===== src/rtl/cla_pipe_adder.sv =====
// Pipelined carry-lookahead adder/subtractor with valid/ready handshake.
// Groups of GROUP bits are split evenly over STAGES registers; the group carry ripples stage to stage.
module cla_pipe_adder #(
  parameter int unsigned WIDTH  = 32,
  parameter int unsigned GROUP  = 4,
  parameter int unsigned STAGES = 2
) (
  input  logic                     clk,
  input  logic                     rst_n,
  input  logic                     in_valid,
  output logic                     in_ready,
  input  logic [WIDTH-1:0]         in_a,
  input  logic [WIDTH-1:0]         in_b,
  input  logic                     in_cin,
  input  logic                     in_sub,
  output logic                     out_valid,
  input  logic                     out_ready,
  output logic [WIDTH-1:0]         out_sum,
  output logic                     out_cout,
  output logic                     out_ovf,
  output logic                     out_zero,
  output logic [WIDTH/GROUP-1:0]   out_gc
);

  localparam int unsigned NGRP = WIDTH / GROUP;
  localparam int unsigned NPS  = NGRP / STAGES;
  localparam int unsigned LAST = STAGES - 1;

  // Each stage register carries the full operands plus the partial sum; upper
  // operand bits and the lower finished sum bits pass through untouched.
  typedef struct packed {
    logic             valid;
    logic [WIDTH-1:0] a;
    logic [WIDTH-1:0] b;
    logic [WIDTH-1:0] sum;
    logic             carry;
    logic             cmsb;
    logic             zero;
    logic [NGRP-1:0]  gc;
  } stage_t;

  stage_t stg_q   [STAGES];
  stage_t stg_d   [STAGES];
  stage_t stg_in  [STAGES];
  logic   rdy     [STAGES];

  function automatic stage_t stage_fn(input stage_t si, input int unsigned s);
    stage_t          so;
    logic            c;
    logic            gg;
    logic            pg;
    logic [GROUP-1:0] gv;
    logic [GROUP-1:0] pv;
    logic [GROUP-1:0] cv;
    int unsigned     grp;
    int unsigned     idx;
    so = si;
    c  = si.carry;
    for (int unsigned k = 0; k < NPS; k++) begin
      grp = s * NPS + k;
      for (int unsigned j = 0; j < GROUP; j++) begin
        idx   = grp * GROUP + j;
        gv[j] = si.a[idx] & si.b[idx];
        pv[j] = si.a[idx] ^ si.b[idx];
      end
      cv[0] = c;
      for (int unsigned j = 1; j < GROUP; j++)
        cv[j] = gv[j-1] | (pv[j-1] & cv[j-1]);
      gg = 1'b0;
      pg = 1'b1;
      for (int unsigned j = 0; j < GROUP; j++) begin
        gg = gv[j] | (pv[j] & gg);
        pg = pg & pv[j];
      end
      for (int unsigned j = 0; j < GROUP; j++)
        so.sum[grp * GROUP + j] = pv[j] ^ cv[j];
      c = gg | (pg & c);
      so.gc[grp] = c;
      if (grp == NGRP - 1)
        so.cmsb = cv[GROUP-1];
    end
    so.carry = c;
    if (s == LAST)
      so.zero = ~|so.sum;
    return so;
  endfunction

  always_comb begin
    stg_in[0]       = '0;
    stg_in[0].valid = in_valid;
    stg_in[0].a     = in_a;
    stg_in[0].b     = in_sub ? ~in_b : in_b;
    stg_in[0].carry = in_sub ? 1'b1 : in_cin;
    for (int unsigned s = 1; s < STAGES; s++)
      stg_in[s] = stg_q[s-1];

    // Bubble-collapsing ready chain, evaluated from the output backwards.
    rdy[LAST] = ~stg_q[LAST].valid | out_ready;
    for (int unsigned k = 1; k < STAGES; k++)
      rdy[LAST-k] = ~stg_q[LAST-k].valid | rdy[LAST-k+1];

    for (int unsigned s = 0; s < STAGES; s++) begin
      stg_d[s] = stg_q[s];
      if (rdy[s]) begin
        if (stg_in[s].valid)
          stg_d[s] = stage_fn(stg_in[s], s);
        else
          stg_d[s].valid = 1'b0;
      end
    end
  end

  always_ff @(posedge clk or negedge rst_n) begin
    if (!rst_n) begin
      for (int unsigned s = 0; s < STAGES; s++)
        stg_q[s] <= '0;
    end else begin
      for (int unsigned s = 0; s < STAGES; s++)
        stg_q[s] <= stg_d[s];
    end
  end

  assign in_ready  = rdy[0];
  assign out_valid = stg_q[LAST].valid;
  assign out_sum   = stg_q[LAST].sum;
  assign out_cout  = stg_q[LAST].carry;
  assign out_ovf   = stg_q[LAST].cmsb ^ stg_q[LAST].carry;
  assign out_zero  = stg_q[LAST].zero;
  assign out_gc    = stg_q[LAST].gc;

endmodule


===== config.mk =====
export PLATFORM = asap7
export DESIGN_NAME = cla_pipe_adder
export DESIGN_NICKNAME = d
export VERILOG_FILES = /design/src/rtl/cla_pipe_adder.sv
export SDC_FILE = /design/constraint.sdc
export NUM_CORES = 1
export LEC_CHECK = 0
export BUFFER_PORTS_ARGS = -buffer_cell BUFx2_ASAP7_75t_R
export CAP_MARGIN = 20
export CORE_MARGIN = 2.5
export CORE_UTILIZATION = 40
export CORNER = TC
export CTS_CLUSTER_DIAMETER = 50
export DETAILED_ROUTE_END_ITERATION = 16
export HOLD_SLACK_MARGIN = 12.0
export PLACE_DENSITY = 0.7
export SETUP_SLACK_MARGIN = 5.0
export SLEW_MARGIN = 25
export SYNTH_ARGS = -nofsm -noshare
export SYNTH_HDL_FRONTEND = slang
export SYNTH_SLANG_ARGS = --single-unit

===== constraint.sdc =====
# times in ps, capacitances in fF
create_clock -name clk -period 1200 [get_ports clk]
set_clock_uncertainty 15 [all_clocks]
set_input_delay 120 -clock clk [delete_from_list [all_inputs] [get_ports clk]]
set_output_delay 120 -clock clk [all_outputs]
set_load 2 [all_outputs]

===== asap7_excerpts/config.mk =====
# Some lines of asap7/config.mk
# The design's config.mk overrides what is set with ?=.
export DONT_USE_CELLS          = *x1p*_ASAP7* *xp*_ASAP7*
export DONT_USE_CELLS          += SDF* ICG*
export PLACE_DENSITY ?= 0.60
export MIN_ROUTING_LAYER       ?= M2
export MIN_CLK_ROUTING_LAYER   ?= M4
export MAX_ROUTING_LAYER       ?= M7

===== asap7_excerpts/tech.lef =====
# Some lines of asap7/lef/asap7_tech_1x_201209.lef
LAYER M2
  TYPE ROUTING ;
  DIRECTION HORIZONTAL ;
  WIDTH 0.018 ;
  PITCH 0.045 0.036 ;
END M2
LAYER M3
  TYPE ROUTING ;
  DIRECTION VERTICAL ;
  PITCH 0.036 ;
  WIDTH 0.018 ;
END M3
LAYER M4
  TYPE ROUTING ;
  DIRECTION HORIZONTAL ;
  PITCH 0.048 ;
  WIDTH 0.024 ;
END M4
LAYER M5
  TYPE ROUTING ;
  DIRECTION VERTICAL ;
  PITCH 0.048 ;
  WIDTH 0.024 ;
END M5
LAYER M6
  TYPE ROUTING ;
  DIRECTION HORIZONTAL ;
  PITCH 0.064 ;
  WIDTH 0.032 ;
END M6
LAYER M7
  TYPE ROUTING ;
  DIRECTION VERTICAL ;
  PITCH 0.064 ;
  WIDTH 0.032 ;
  TYPE ROUTING ;
  DIRECTION VERTICAL ;
END M7
# Some lines of asap7/lef/asap7sc7p5t_28_R_1x_220121a.lef
SITE asap7sc7p5t
  CLASS CORE ;
  SIZE 0.054 BY 0.270 ;
END asap7sc7p5t

===== asap7_excerpts/setRC.tcl =====
# Some lines of asap7/setRC.tcl
# kohm/um and fF/um, for estimates until the routed wires are extracted.
set_layer_rc -layer M2 -resistance 4.62311E-02 -capacitance 1.84542E-01
set_layer_rc -layer M3 -resistance 3.63251E-02 -capacitance 1.53955E-01
set_layer_rc -layer M4 -resistance 2.03083E-02 -capacitance 1.89434E-01
set_layer_rc -layer M5 -resistance 1.93005E-02 -capacitance 1.71593E-01
set_layer_rc -layer M6 -resistance 1.18619E-02 -capacitance 1.76146E-01
set_layer_rc -layer M7 -resistance 1.25311E-02 -capacitance 1.47030E-01
set_wire_rc -signal -resistance 3.23151E-02 -capacitance 1.73323E-01
set_wire_rc -clock -resistance 5.13971E-02 -capacitance 1.44549E-01

===== asap7_excerpts/cells.lib =====
/* Excerpt of the cell library that the flow read, with its values unchanged. Cells: for some kinds
   of gate, the type with the most total area after synthesis of run 1. It also covers part of the
   worst setup path after synthesis of run 1. Some of that path's arcs have their delay table, with
   only the index points near the path's slews and loads. Where several tables fit an arc's edges,
   the slowest sets its delay; tables that set no delay on this path are left out. The other tables
   are samples, cut to their first index points. All files have the units and conditions of the
   first. Everything else is left out. */
/* asap7/lib/NLDM/asap7sc7p5t_OA_RVT_TT_nldm_211120.lib.gz */
library (asap7sc7p5t_OA_RVT_TT_nldm_211120) {
  delay_model : table_lookup;
  capacitive_load_unit (1,ff);
  leakage_power_unit : "1pW";
  time_unit : "1ps";
  voltage_unit : "1V";
  input_threshold_pct_fall : 50;
  input_threshold_pct_rise : 50;
  nom_temperature : 25;
  nom_voltage : 0.7;
  output_threshold_pct_fall : 50;
  output_threshold_pct_rise : 50;
  slew_lower_threshold_pct_fall : 10;
  slew_lower_threshold_pct_rise : 10;
  slew_upper_threshold_pct_fall : 90;
  slew_upper_threshold_pct_rise : 90;
  operating_conditions (PVT_0P7V_25C) {
    process : 1;
    temperature : 25;
    voltage : 0.7;
  }
  power_lut_template (power_template_7x7_x1) {
    variable_1 : input_transition_time;
    variable_2 : total_output_net_capacitance;
  }
  cell (OA21x2_ASAP7_75t_R) {
    area : 0.10206;
    leakage_power () {
      value : 177.822;
    }
    pin (Y) {
      direction : output;
      function : "(A1 * B) + (A2 * B)";
      internal_power () {
        related_pin : "B";
        when : "(!A1 * A2)";
        rise_power (power_template_7x7_x1) {
          index_1 ("5, 10");
          index_2 ("1.44, 2.88");
          values ( \
            "0.171632, 0.179926", \
            "0.167973, 0.176017" \
          );
        }
      }
    }
    pin (A1) {
      direction : input;
      capacitance : 0.554684;
    }
    pin (A2) {
      direction : input;
      capacitance : 0.584891;
    }
    pin (B) {
      direction : input;
      capacitance : 0.572654;
    }
  }
}
/* asap7/lib/NLDM/asap7sc7p5t_SEQ_RVT_TT_nldm_220123.lib */
library (asap7sc7p5t_SEQ_RVT_TT_nldm_220123) {
  lu_table_template (delay_template_7x7) {
    variable_1 : input_net_transition;
    variable_2 : total_output_net_capacitance;
  }
  power_lut_template (passive_power_template_7x1) {
    variable_1 : input_transition_time;
  }
  cell (DFFASRHQNx1_ASAP7_75t_R) {
    area : 0.37908;
    leakage_power () {
      value : 288.555;
    }
    pin (QN) {
      direction : output;
      function : "IQN";
      timing () {
        related_pin : "CLK";
        timing_sense : non_unate;
        timing_type : rising_edge;
        cell_fall (delay_template_7x7) {
          index_1 ("5, 10, 20");
          index_2 ("1.44, 2.88, 5.76");
          values ( \
            "58.133, 67.2161, 80.6453", \
            "59.8579, 68.9454, 82.3745", \
            "63.2169, 72.3062, 85.7377" \
          );
        }
      }
    }
    pin (CLK) {
      direction : input;
      capacitance : 0.462899;
      internal_power () {
        when : "(!D * !RESETN * !SETN * !QN)";
        rise_power (passive_power_template_7x1) {
          index_1 ("5, 10");
          values ( \
            "0.267014, 0.264108" \
          );
        }
      }
    }
    pin (D) {
      direction : input;
      capacitance : 0.561679;
    }
    pin (RESETN) {
      direction : input;
      capacitance : 0.73979;
    }
    pin (SETN) {
      direction : input;
      capacitance : 1.07945;
    }
    ff (IQN,IQNN) {
      clear : "!SETN";
      clocked_on : "CLK";
      next_state : "!D";
      preset : "!RESETN";
    }
  }
}
/* asap7/lib/NLDM/asap7sc7p5t_SIMPLE_RVT_TT_nldm_211120.lib.gz */
library (asap7sc7p5t_SIMPLE_RVT_TT_nldm_211120) {
  lu_table_template (delay_template_7x7_x1) {
    variable_1 : input_net_transition;
    variable_2 : total_output_net_capacitance;
  }
  cell (AND4x1_ASAP7_75t_R) {
    area : 0.10206;
    pin (Y) {
      direction : output;
      function : "(A * B * C * D)";
      timing () {
        related_pin : "C";
        timing_sense : positive_unate;
        timing_type : combinational;
        cell_rise (delay_template_7x7_x1) {
          index_1 ("10, 20");
          index_2 ("0.72, 1.44");
          values ( \
            "30.149, 34.2981", \
            "31.9729, 36.1195" \
          );
        }
      }
    }
    pin (A) {
      direction : input;
      capacitance : 0.59462;
    }
    pin (B) {
      direction : input;
      capacitance : 0.552521;
    }
    pin (C) {
      direction : input;
      capacitance : 0.549304;
    }
    pin (D) {
      direction : input;
      capacitance : 0.567779;
    }
  }
  cell (MAJx2_ASAP7_75t_R) {
    area : 0.13122;
    pin (Y) {
      direction : output;
      function : "(A * B) + (A * C) + (B * C)";
      timing () {
        related_pin : "C";
        timing_sense : positive_unate;
        timing_type : combinational;
        when : "(!A * B)";
        cell_fall (delay_template_7x7_x1) {
          index_1 ("5, 10, 20, 40, 80, 160");
          index_2 ("1.44, 2.88");
          values ( \
            "27.1026, 30.654", \
            "28.7274, 32.2831", \
            "31.6061, 35.1627", \
            "36.8218, 40.3671", \
            "44.6411, 48.3506", \
            "55.4399, 59.5234" \
          );
        }
      }
    }
    pin (A) {
      direction : input;
      capacitance : 0.597618;
    }
    pin (B) {
      direction : input;
      capacitance : 1.12771;
    }
    pin (C) {
      direction : input;
      capacitance : 0.95901;
    }
  }
  cell (NAND2x1_ASAP7_75t_R) {
    area : 0.08748;
    leakage_power () {
      value : 91.2355;
    }
    pin (Y) {
      direction : output;
      function : "(!A) + (!B)";
    }
    pin (A) {
      direction : input;
      capacitance : 0.990183;
    }
    pin (B) {
      direction : input;
      capacitance : 0.990331;
    }
  }
  cell (NOR2x1_ASAP7_75t_R) {
    area : 0.08748;
    pin (Y) {
      direction : output;
      function : "(!A * !B)";
      timing () {
        related_pin : "B";
        timing_sense : negative_unate;
        timing_type : combinational;
        cell_rise (delay_template_7x7_x1) {
          index_1 ("40, 80");
          index_2 ("0.72, 1.44");
          values ( \
            "15.6756, 20.4139", \
            "19.9003, 26.358" \
          );
        }
      }
    }
    pin (A) {
      direction : input;
      capacitance : 1.00136;
    }
    pin (B) {
      direction : input;
      capacitance : 1.01718;
    }
  }
  cell (XOR2x2_ASAP7_75t_R) {
    area : 0.16038;
    leakage_power () {
      value : 239.295;
    }
    pin (Y) {
      direction : output;
      function : "(A * !B) + (!A * B)";
    }
    pin (A) {
      direction : input;
      capacitance : 0.920837;
    }
    pin (B) {
      direction : input;
      capacitance : 0.972031;
    }
  }
}

After elaboration in Yosys (flattened, before gate mapping)
Index checks and enable logic that the tools add are counted.
{"block": "word_totals", "register_bits": 130, "inputBits": 70, "word_cells": 258}
{"block": "op_classes", "n_bitwise": 238, "mux": 4, "n_reduce_logical": 4}
{"cell": "1-bit AND", "n": 112}
{"cell": "1-bit XOR", "n": 65}
{"cell": "1-bit OR", "n": 58}
{"cell": "32-bit two-way mux", "n": 1}
{"cell": "32-bit NOT", "n": 1}
{"cell": "32-bit OR reduction", "n": 1}
{"cell": "2-bit AND reduction", "n": 2}
{"cell": "1-bit two-way mux", "n": 3}
{"cell": "1-bit NOT", "n": 2}
{"cell": "1-bit logical NOT", "n": 1}

Logic depth before layout (Yosys ltp)
Gate-level depths: netlist of run 1.
{"block": "depth", "ltp_word": 21, "depth_mapped": 18}

Least setup slack after synthesis of run 1
No wires, ideal clock.
{"block": "synth_path", "path_type": "reg-to-reg", "startpoint": "reg stg_q, in the netlist stg_in[10]", "endpoint": "reg stg_q, in the netlist out_zero", "arrival_time_ps": 570.4, "required_time_ps": 1165.7, "period_less_slack_ps": 604.6, "n_path_buf": 0, "setup_time_ps": 19.3, "path_slack_ps": 595.4, "path_stages_with_launch": 19, "cell_sequence": "DFFASRHQNx1 > MAJx2 > MAJx2 > MAJx2 > INVx1 > FAx1 > MAJx2 > AO21x1 > AO221x1 > OAI21x1 > FAx1 > INVx1 > FAx1 > FAx1 > NOR2x1 > AND4x1 > AND5x1 > AND4x1 > AO21x1"}
{"block": "synth_between", "elab_chain_cells": 15, "elab_cells_between_ends": 48}
{"element": "start, declared", "line": "42", "text": "stage_t stg_q [STAGES];"}
{"element": "start signal, assigned by index", "line": "119", "text": "stg_q[s] <= stg_d[s];"}
{"element": "1-bit AND", "line": "77", "text": "c = gg | (pg & c);"}
{"element": "1-bit OR", "line": "77"}
{"element": "1-bit AND", "line": "77"}
{"element": "1-bit OR", "line": "77"}
{"element": "1-bit AND", "line": "77"}
{"element": "1-bit OR", "line": "77"}
{"element": "1-bit AND", "line": "68", "text": "cv[j] = gv[j-1] | (pv[j-1] & cv[j-1]);"}
{"element": "1-bit OR", "line": "68"}
{"element": "1-bit AND", "line": "68"}
{"element": "1-bit OR", "line": "68"}
{"element": "1-bit AND", "line": "68"}
{"element": "1-bit OR", "line": "68"}
{"element": "1-bit XOR", "line": "76", "text": "so.sum[grp * GROUP + j] = pv[j] ^ cv[j];"}
{"element": "32-bit OR reduction (*)", "line": "84", "text": "so.zero = ~|so.sum;"}
{"element": "1-bit logical NOT (*)", "line": "84"}
Mark *: on every way between the ends. The rest lies on a longest branch, timed or not.
A chain may end at the register's enable or synchronous reset.

Final worst setup path of run 1
Ends and elaborated chain as after synthesis.

Use of the excerpt's cells after synthesis of run 1
{"lib_cell": "DFFASRHQNx1", "n": 96, "area_um2": 36.392}
{"lib_cell": "OA21x2", "n": 62, "area_um2": 6.328}
{"lib_cell": "XOR2x2", "n": 38, "area_um2": 6.094}
{"lib_cell": "NAND2x1", "n": 58, "area_um2": 5.074}
{"lib_cell": "MAJx2", "n": 13, "area_um2": 1.706}
{"lib_cell": "NOR2x1", "n": 19, "area_um2": 1.662}
{"lib_cell": "AND4x1", "n": 8, "area_um2": 0.816}
{"lib_cell": "other types (26)", "n": 327, "area_um2": 30.385}
{"lib_cell": "all cells", "n": 621, "area_um2": 88.457}

Worst setup path after synthesis of run 1, arc by arc
No wires, ideal clock.
{"block": "synth_path_start", "path_type": "reg-to-reg", "launch_clock_arrival_ps": 0.0}
{"lib_cell": "DFFASRHQNx1", "pins": "CLK->QN", "edges": "rise->fall", "input_transition_ps": 0.0, "load_fF": 4.26, "cell_delay_ps": 71.9}
{"lib_cell": "MAJx2", "pins": "A->Y", "edges": "fall->fall", "input_transition_ps": 46.9, "load_fF": 0.96, "cell_delay_ps": 37.1}
{"lib_cell": "MAJx2", "pins": "C->Y", "edges": "fall->fall", "input_transition_ps": 11.6, "load_fF": 0.96, "cell_delay_ps": 28.0}
{"lib_cell": "MAJx2", "pins": "C->Y", "edges": "fall->fall", "input_transition_ps": 10.9, "load_fF": 0.62, "cell_delay_ps": 26.9}
{"lib_cell": "INVx1", "pins": "A->Y", "edges": "fall->rise", "input_transition_ps": 10.1, "load_fF": 1.49, "cell_delay_ps": 11.8}
{"lib_cell": "FAx1", "pins": "CI->CON", "edges": "rise->fall", "input_transition_ps": 16.0, "load_fF": 3.41, "cell_delay_ps": 33.4}
{"lib_cell": "MAJx2", "pins": "C->Y", "edges": "fall->fall", "input_transition_ps": 55.6, "load_fF": 0.57, "cell_delay_ps": 37.7}
{"lib_cell": "AO21x1", "pins": "B->Y", "edges": "fall->fall", "input_transition_ps": 10.2, "load_fF": 1.11, "cell_delay_ps": 23.7}
{"lib_cell": "AO221x1", "pins": "B1->Y", "edges": "fall->fall", "input_transition_ps": 12.8, "load_fF": 1.25, "cell_delay_ps": 31.5}
{"lib_cell": "OAI21x1", "pins": "B->Y", "edges": "fall->rise", "input_transition_ps": 16.1, "load_fF": 2.04, "cell_delay_ps": 12.5}
{"lib_cell": "FAx1", "pins": "CI->CON", "edges": "rise->fall", "input_transition_ps": 34.1, "load_fF": 0.62, "cell_delay_ps": 22.1}
{"lib_cell": "INVx1", "pins": "A->Y", "edges": "fall->rise", "input_transition_ps": 26.5, "load_fF": 1.49, "cell_delay_ps": 17.3}
{"lib_cell": "FAx1", "pins": "CI->CON", "edges": "rise->fall", "input_transition_ps": 20.0, "load_fF": 1.49, "cell_delay_ps": 23.5}
{"lib_cell": "FAx1", "pins": "CI->SN", "edges": "fall->fall", "input_transition_ps": 34.1, "load_fF": 1.48, "cell_delay_ps": 60.0}
{"lib_cell": "NOR2x1", "pins": "B->Y", "edges": "fall->rise", "input_transition_ps": 44.8, "load_fF": 0.57, "cell_delay_ps": 15.1}
{"lib_cell": "AND4x1", "pins": "D->Y", "edges": "rise->rise", "input_transition_ps": 18.4, "load_fF": 0.51, "cell_delay_ps": 30.6}
{"lib_cell": "AND5x1", "pins": "E->Y", "edges": "rise->rise", "input_transition_ps": 13.7, "load_fF": 0.55, "cell_delay_ps": 40.9}
{"lib_cell": "AND4x1", "pins": "C->Y", "edges": "rise->rise", "input_transition_ps": 16.0, "load_fF": 0.56, "cell_delay_ps": 30.3}
{"lib_cell": "AO21x1", "pins": "B->Y", "edges": "rise->rise", "input_transition_ps": 13.5, "load_fF": 0.56, "cell_delay_ps": 15.9}
{"block": "synth_path_end", "arrival_time_ps": 570.4, "required_time_ps": 1165.7, "path_slack_ps": 595.4}

==> impl_metrics.toml, run 1 <==
[die]
core_area_um2 = 216
die_w_um = 19.9
io-pin-count = 115
initial_core_util_pct = 41.0
num_rows = 54
dieArea_um2 = 395
dieHeight_um = 19.9

[clock_tree]
cts.sinks = 96
cts_resized = 0
numCtsBuffers = 9
clock_latency_ps = 64
clock_path_buffers = 2
tritoncts = "done"
clk_pin_slew_worst_paths_ps = 26
cts_setup_buffers = 0
h-tree-depth = 3
root_buffer = "BUFx4"
hold_buffers = 0

[global_routing]
grt_pass1_vias = 5125
grt_pass1_wl_um = 2800
grt_use_total_pct = 5.57
overflow = 0
grt_max_degree = 67

[synthesis]
synth.top_cell.area_share_pct = 41.1
ys_ff_latch = 96
ys_seq_area_share_pct = 41.1
avgSynthCellArea_um2 = 0.142
ys_types = 33
ys_top_cells_by_area = "DFFASRHQNx1 41%, OA21x2 7.2%, XOR2x2 6.9%"
syn_area_um2 = 88.5
synth_warnings = 1
syn_inst = 621
yosysTopAreaCell = "DFFASRHQNx1"

[route]
drc = 0
wl_m2_um = 736
wl_m4_um = 206
wl_m3_um = 760
wl_per_cell_um = 2.06
drt-initial-drc-count = 245
first_pass_iters = 4
via_count = 5665
ant_nets = 0
via_per_inst = 6.39
drt-total-wl_um = 1830

[pwr]
finalPower_uw = 346
p_per_area_nw_per_um2 = 3430
p_leak_nw = 60.7
ir_worst_vdd_mv = 1.07

[finish]
instances_no_fill = 887
finalNetCount = 871
fillers = 1148
drive_gt1_share_pct = 37.5
final_core_util_pct = 46.7
postLayoutCellArea_um2 = 101
n_antenna_cell = 0
most-common-layout-cells = "115 x BUFx2, 96 x DFFASRHQNx1, 96 x TIEHIx1"
area_growth_pct = 14.0
layout_commonest_cell = "BUFx2"

[worst_setup_path]
required_ps = 1231
worstSetupStartpointType = "flip-flop"
cp_top_family = "adder cells"
path_depth = 18
rr_worst_depth = 18
worstPathMaxFanout = 4
path_class = "reg2reg"
cp_num_buf_inv = 2
slowest_delay_ps = 87
cp_slowest_cell = "DFFASRHQNx1"
cp_cell_sequence = "MAJx2 > MAJx2 > MAJx2 > INVx1 > FAx1 > MAJx2 > AO21x1 > AO221x1 > OAI21x1 > FAx1 > INVx1 > FAx1 > FAx1 > NOR2x1 > AND4x1 > AND5x1 > AND4x1 > AO21x1"
endpoint_kind = "flip-flop"
arrival_ps = 687

[timing]
worst_pin_slew_ps = 212
setup_viol = 0
hold_ws_ps = 44.9
hold_viol_final = 0
drv_slew = 0
period_needed_ps = 656
setup_tns_ps = 0
relSlewSlack_pct = 33.6
max_freq_ghz = 1.52
setup_ws_ps = 544
grt_setup_unrepaired = "false"
period_share_pct = 54.7

[run_status]
status = "completed"

[place]
post-place-ws_ps = 529
numPortBuffers = 114
place.detailed.hpwl_um = 1510
place_congestion = 0.530
post_dp_cell_area_um2 = 99.4
placed_cells = 874

[min_path]
hold_path_depth = 1
min_path_type = "reg2reg"

[flow_run]
cap_violations = 0
-- per-layer routing --
metal,part of all wire [%],global-route usage [%]
M6,0,0
M4,11,2.46
M2,40,13.2
M7,0,0
M3,42,9.36
M5,6.9,2.63
-- state kept, by name, summed over array words and instances (netlist names) --
name,cells
out_sum,32
out_gc,8
stg_in,53
out_valid,1
out_zero,1
stg_q,1
-- logic make-up (layout without fill, tap and decap cells) --
group                      after synthesis  in the layout  share of synthesized area, %
and+or+nand+nor                        124            124                          12.6
DFF                                     96             96                          41.1
xor gates and xnor gates                55             55                          9.97
adders and majority gates               37             37                          7.47
other                                    1             96                        0.0494
AOI/OAI and AO/OA                      149            149                          18.6
buffers and inverters                  159            222                          10.2
-- power by group --
| group | leakage (nW) | switching (mW) | total (mW) | internal [mW] |
|---|---|---|---|---|
| Clock | 1.82 | 0.0283 | 0.0504 | 0.0222 |
| Combinational | 41.2 | 0.0777 | 0.156 | 0.0786 |
| Sequential | 17.6 | 0.0180 | 0.140 | 0.122 |
-- path summary, 6_finish.rpt --
| path | startpoint | end | slack (ps) |
|---|---|---|---|
| hold / removal | stg_q[9] | stg_q[9] | 45 |
| min in group asynchronous | rst_n | out_sum[21] | 52 |
| hold reg to reg | stg_q[9] | stg_q[9] | 45 |
| max in group asynchronous | rst_n | stg_in[74] | 978 |
| setup reg to reg | stg_in[10] | out_zero | 544 |
| setup / recovery | stg_in[10] | out_zero | 544 |
-- cells in the mapped netlist, drive strengths merged --
master,number
OAI22,1
AND4,8
OA211,8
AOI21,7
OR2,7
AOI211,1
NAND2,58
OAI21,4
AO222,1
OA22,4
TIEHI,1
DFFASRHQN,96
AO221,12
NOR3,1
AO31,1
AND5,3
OA31,2
AOI221,2
OA21,62
NOR2,19
XNOR2,17
BUF,68
FA,24
OR3,3
INV,91
AO21,41
AO22,3
XOR2,38
MAJ,13
AND3,17
AND2,8
-- cell type report --
cell class	count	area [um2]	area share (%)
clock buffers	13	1.47	1.46
tie cells	96	4.20	4.16
well taps	108	3.15	3.12
multi-input cells	365	43.0	42.6
flip-flops and latches	96	36.4	36.1
inverters	91	3.98	3.95
repair buffers	118	8.68	8.60
Note: power is estimated with default switching activity, not from simulation.
==> inputs of run 2 (changes only) <==
Settings changed: ABC_AREA set to 1.
Clock period 1200 ps to 660 ps, I/O delays scaled along.
==> run 2 against run 1 <==
Largest power group unchanged. Fmax is 7.2% higher. Power is 75% higher. Global-route usage is 0.20 points lower. Clock-buffer cell count is 1 higher.
==> impl_metrics.toml, run 2 <==
[synthesis]
synth_common_cells = "101 x NOR2x1, 96 x DFFASRHQNx1, 95 x INVx1, 93 x AO21x1, 60 x BUFx2"
synth-simple-area-share_pct = 16.1
yosysTopAreaCell = "DFFASRHQNx1"
synth_compound_area_share_pct = 14.9
synth.top_cell.area_share_pct = 42.3
async_reset_ff_share_pct = 100
ys_top_cells_by_area = "DFFASRHQNx1 42%, NOR2x1 10%, AO21x1 9.5%"
ys_types = 36
ys_ff_latch = 96
dominantRegCellSynth = "DFFASRHQNx1"
synth_warnings = 1
synthAdderAreaFrac_pct = 5.85
synth_comb_area_leader = "simple AND/OR/NAND/NOR gates"
yosys.area_share.xor_xnor_pct = 10.1
ys_seq_area_share_pct = 42.3
avgSynthCellArea_um2 = 0.138
syn_area_um2 = 85.9
syn_inst = 621
yosysMostFrequentCell = "NOR2x1"

[timing]
relSlewSlack_pct = 26.5
setup_viol = 0
hold_ws_ps = 17.9
setup_ws_ps = 47.7
setup_tns_ps = 0
period_needed_ps = 612
max_freq_ghz = 1.63
grt_setup_unrepaired = "false"
drv_slew = 0
hold_viol_final = 0
period_share_pct = 92.8
worst_pin_slew_ps = 235

[finish]
area_growth_pct = 16.7
instances_no_fill = 912
largest_register_ffs = 53
most-common-layout-cells = "133 x BUFx2, 101 x NOR2x1, 96 x DFFASRHQNx1, 96 x TIEHIx1, 95 x INVx1"
finalNetCount = 896
n_antenna_cell = 0
final_core_util_pct = 48.1
drive_gt1_share_pct = 28.2
layout_commonest_cell = "BUFx2"

[worst_setup_path]
path_depth = 18
reg2reg_slack_ps = 48
arrival_ps = 645
rr_worst_depth = 18
worstSetupStartpointType = "flip-flop"
worstPathMaxFanout = 4
path_class = "reg2reg"
required_ps = 693
cp_num_buf_inv = 3
cp_cell_sequence = "NOR2x1 > AO221x1 > AO21x1 > FAx1 > NOR2x1 > OR3x1 > AO21x1 > AND2x2 > NOR2x1 > INVx1 > FAx1 > INVx1 > FAx1 > INVx1 > FAx1 > AND4x1 > AND4x1 > AO32x1"
crit_top_cell = "FAx1"
cp_slowest_cell = "DFFASRHQNx1"
reg2reg_to = "out_zero"
endpoint_kind = "flip-flop"
slowest_delay_ps = 82
cp_top_family = "simple AND/OR/NAND/NOR gates"
reg2reg_from = "stg_in[91]"

[die]
die_w_um = 19.7
io-pin-count = 115
dieArea_um2 = 386
dieHeight_um = 19.7
initial_core_util_pct = 41.2
num_rows = 53
core_area_um2 = 209

[route]
wl_m2_um = 660
wl_per_cell_um = 1.88
ant_nets = 0
via_per_inst = 5.97
drt-initial-drc-count = 185
wl_m3_um = 719
drt-total-wl_um = 1710
first_pass_iters = 4
wl_m4_um = 204
via_count = 5446
drc = 0

[global_routing]
grt_max_degree = 66
grt_use_total_pct = 5.36
grt_pass1_wl_um = 2640
grt_pass1_vias = 5014
overflow = 0

[place]
numPortBuffers = 114
post-place-ws_ps = 47.7
place.detailed.hpwl_um = 1410
place_congestion = 0.524
placed_cells = 878

[clock_tree]
cts_resized = 0
clk_pin_slew_worst_paths_ps = 28
root_buffer = "BUFx4"
h-tree-depth = 3
cts.sinks = 96
clock_latency_ps = 66
tritoncts = "done"
clock_path_buffers = 2
numCtsBuffers = 9

[pwr]
p_per_area_nw_per_um2 = 6050
p_leak_nw = 58.7
ir_worst_vdd_mv = 1.46

[run_status]
status = "completed"

[flow_run]
cap_violations = 0

[min_path]
min_path_type = "in2async"
==> run 2: cell count changes after synthesis, moves of 7 or more <==
cell and change:
AND3x1 -13, AO21x1 +52, AO221x1 -11, MAJx2 -12
NAND2x1 -38, NOR2x1 +82, OA21x2 -57, OAI21x1 +10
XNOR2x2 -11, XOR2x2 +7
==> run 2: how the worst max path moves through the flow <==
stage               start       end  slack (ps)
2_1_floorplan  stg_in[91]  out_zero          79
3_3_place_gp   stg_in[91]  out_zero          58
3_5_place_dp   stg_in[91]  out_zero          48
4_1_cts        stg_in[91]  out_zero          46
5_1_grt        stg_in[91]  out_zero          23
6_report       stg_in[91]  out_zero          48
==> run 2: cells by family (layout without fill, tap and decap cells) <==
group / after synthesis / after routing
AOI/OAI and AO/OA: 131 / 131
xor gates and xnor gates: 54 / 54
adders and majority gates: 25 / 25
buffers and inverters: 159 / 249
DFF: 96 / 96
other: 1 / 96
and+or+nand+nor: 155 / 155
==> run 2: metal layers <==
layer / global-route usage (%) / vias to the layer above / share of wire [%]
M1: - / 2100 / -
M2: 12.4 / 2953 / 39
M3: 9.14 / 302 / 42
M4: 2.40 / 87 / 12
M5: 2.68 / 4 / 7.3
M6: 0 / 0 / 0
M7: 0 / - / 0
==> run 2: what timing repair did <==
item                                   4_1_cts  5_1_grt
hold buffers                                18        1
endpoints found under the hold margin       18        2
setup buffers                                0        0
==> run 2: worst register-to-register path, delay by kind of cell (launching register included) <==
| family | cells | stage delay, ps |
|---|---|---|
| AND/OR/NAND/NOR | 7 | 180 |
| adder cells (fa/ha/maj) | 4 | 159 |
| AO/OA/AOI/OAI | 4 | 111 |
| flip-flops | 1 | 82 |
| buffers and inverters | 3 | 48 |
==> run 2: stage by stage <==
step	power (mW)	instance area, um2
floorplan	0.467	90.1
global placement	0.508	97.1
detailed placement	0.510	97.1
CTS	0.613	100
global route	0.634	100
finish	0.607	100
==> run 2: final cells by class <==
| type | instances | area (um2) |
|---|---|---|
| clock buffers | 14 | 1.75 |
| clock inverters | 1 | 0.0875 |
| fillers | 1151 | 108 |
| inverters | 96 | 4.21 |
| multi-input cells | 365 | 40.4 |
| flip-flops and latches | 96 | 36.4 |
| well taps | 106 | 3.09 |
| tie cells | 96 | 4.20 |
| repair buffers | 138 | 10.1 |
==> run 2: power breakdown <==
group / total (mW) / switching [mW] / internal, mW
Clock: 0.104 / 0.0542 / 0.0495
Sequential: 0.241 / 0.0330 / 0.208
Combinational: 0.262 / 0.138 / 0.124
==> inputs of run 3 (changes only) <==
Settings changed: CORE_MARGIN 2.5 to 1.
==> run 3 against run 2 <==
Via count is 0.59% higher. Combinational power is essentially flat. Non-clock buffer count is the same. Critical path depth is the same. Fmax is 0.31% higher. Routed wire length shrank 9.2%. Final cell count rose by 0.11%.
==> impl_metrics.toml, run 3 (synthesized netlist as in run 2, its figures left out) <==
[run_status]
status = "completed"

[clock_tree]
root_buffer = "BUFx4"
cts_resized = 0
clock_path_buffers = 2
numCtsBuffers = 9
hold_buffers = 19
cts_setup_buffers = 0
tritoncts = "done"
clk_pin_slew_worst_paths_ps = 27
h-tree-depth = 3
cts.sinks = 96
clock_latency_ps = 66

[finish]
drive_gt1_share_pct = 28.3
instances_no_fill = 913
area_growth_pct = 16.9
fillers = 1160
largest_register_ffs = 53
finalNetCount = 896
most-common-layout-cells = "134 x BUFx2, 101 x NOR2x1, 96 x DFFASRHQNx1, 96 x TIEHIx1, 95 x INVx1"
layout_commonest_cell = "BUFx2"
final_core_util_pct = 48.2
n_antenna_cell = 0

[route]
first_pass_iters = 3
via_per_inst = 6.00
ant_nets = 0
drc = 0
drt-initial-drc-count = 203
wl_per_cell_um = 1.70
drt-total-wl_um = 1550
via_count = 5478

[worst_setup_path]
worstPathMaxFanout = 4
arrival_ps = 642
endpoint_kind = "flip-flop"
worstSetupStartpointType = "flip-flop"
path_class = "reg2reg"
required_ps = 692

[timing]
setup_tns_ps = 0
period_needed_ps = 610
setup_ws_ps = 49.6
max_freq_ghz = 1.64
grt_setup_unrepaired = "false"
relSlewSlack_pct = 28.4
worst_pin_slew_ps = 229
drv_slew = 0
setup_viol = 0
period_share_pct = 92.5
hold_viol_final = 0

[global_routing]
top_usage_layer = "M2"
grt_pass1_vias = 5026
grt_use_total_pct = 6.99
grt.m3_usage_pct = 11.6
grt_pass1_wl_um = 2500
grt_use_m2_pct = 18.1
grtUsagem4_pct = 2.12
grt_max_degree = 79
overflow = 0

[die]
initial_core_util_pct = 41.2
dieHeight_um = 16.7
dieArea_um2 = 277
die_w_um = 16.7
core_area_um2 = 209
num_rows = 53
io-pin-count = 115

[place]
placed_cells = 878
place.detailed.hpwl_um = 1250
post-place-ws_ps = 49.5
place_congestion = 0.535
numPortBuffers = 114

[pwr]
p_per_area_nw_per_um2 = 6050
finalPower_uw = 608
p_leak_nw = 58.9
ir_worst_vdd_mv = 1.57

[min_path]
min_path_type = "in2async"

[flow_run]
cap_violations = 0
[run 3: cell count changes in the layout (fill, tap and decap cells not counted), sizes merged]
cell / change
BUF: +1
[run 3: final timing paths]
kind	slack (ps)	endpoint	start	cells past startpoint
max	50	out_zero	stg_in[91]	18
min	15	stg_in[11]	rst_n	2
max reg2reg	50	out_zero	stg_in[91]	18
min reg2reg	44	stg_q[9]	stg_q[9]	1
max in group asynchronous	483	out_sum[23]	rst_n	3
min in group clk	19	stg_in[91]	in_a[16]	3
[run 3: metrics by stage]
stage	hold slack, ps	instance area, um2
6_report	14.5	100
2_1_floorplan	29.8	90.1
3_5_place_dp	45.4	97.2
3_3_place_gp	44.8	97.2
5_1_grt	13.9	100
4_1_cts	15.9	100
[run 3: per-layer routing]
| layer | share of wire (%) | wire length (um) |
|---|---|---|
| M7 | 0 | 0 |
| M6 | 0 | 0 |
| M5 | 5.3 | 82 |
| M4 | 8.1 | 125 |
| M3 | 43 | 666 |
| M2 | 44 | 678 |
[run 3: report_power, final]
group / switching (mW) / leakage, nW / internal [mW]
clock: 0.0549 / 2.38 / 0.0509
combinational: 0.136 / 40.1 / 0.124
sequential: 0.0330 / 16.4 / 0.208
[run 3: worst max-delay path: stages, from the launching register on]
cell	delay [ps]
DFFASRHQNx1	81
NOR2x1	21
AO221x1	33
AO21x1	25
FAx1	54
NOR2x1	21
OR3x1	31
AO21x1	30
AND2x2	27
NOR2x1	10
INVx1	13
FAx1	22
INVx1	18
FAx1	23
INVx1	17
FAx1	57
AND4x1	38
AND4x1	30
AO32x1	24
[run 3: final cells by class]
type / instances / area [um2] / share of cell area, %
inverters: 96 / 4.21 / 4.19
tie cells: 96 / 4.20 / 4.18
clock buffers: 15 / 1.82 / 1.81
flip-flops and latches: 96 / 36.4 / 36.2
clock inverters: 1 / 0.0729 / 0.0725
multi-input cells: 365 / 40.4 / 40.2
repair buffers: 138 / 10.3 / 10.2
well taps: 106 / 3.09 / 3.08
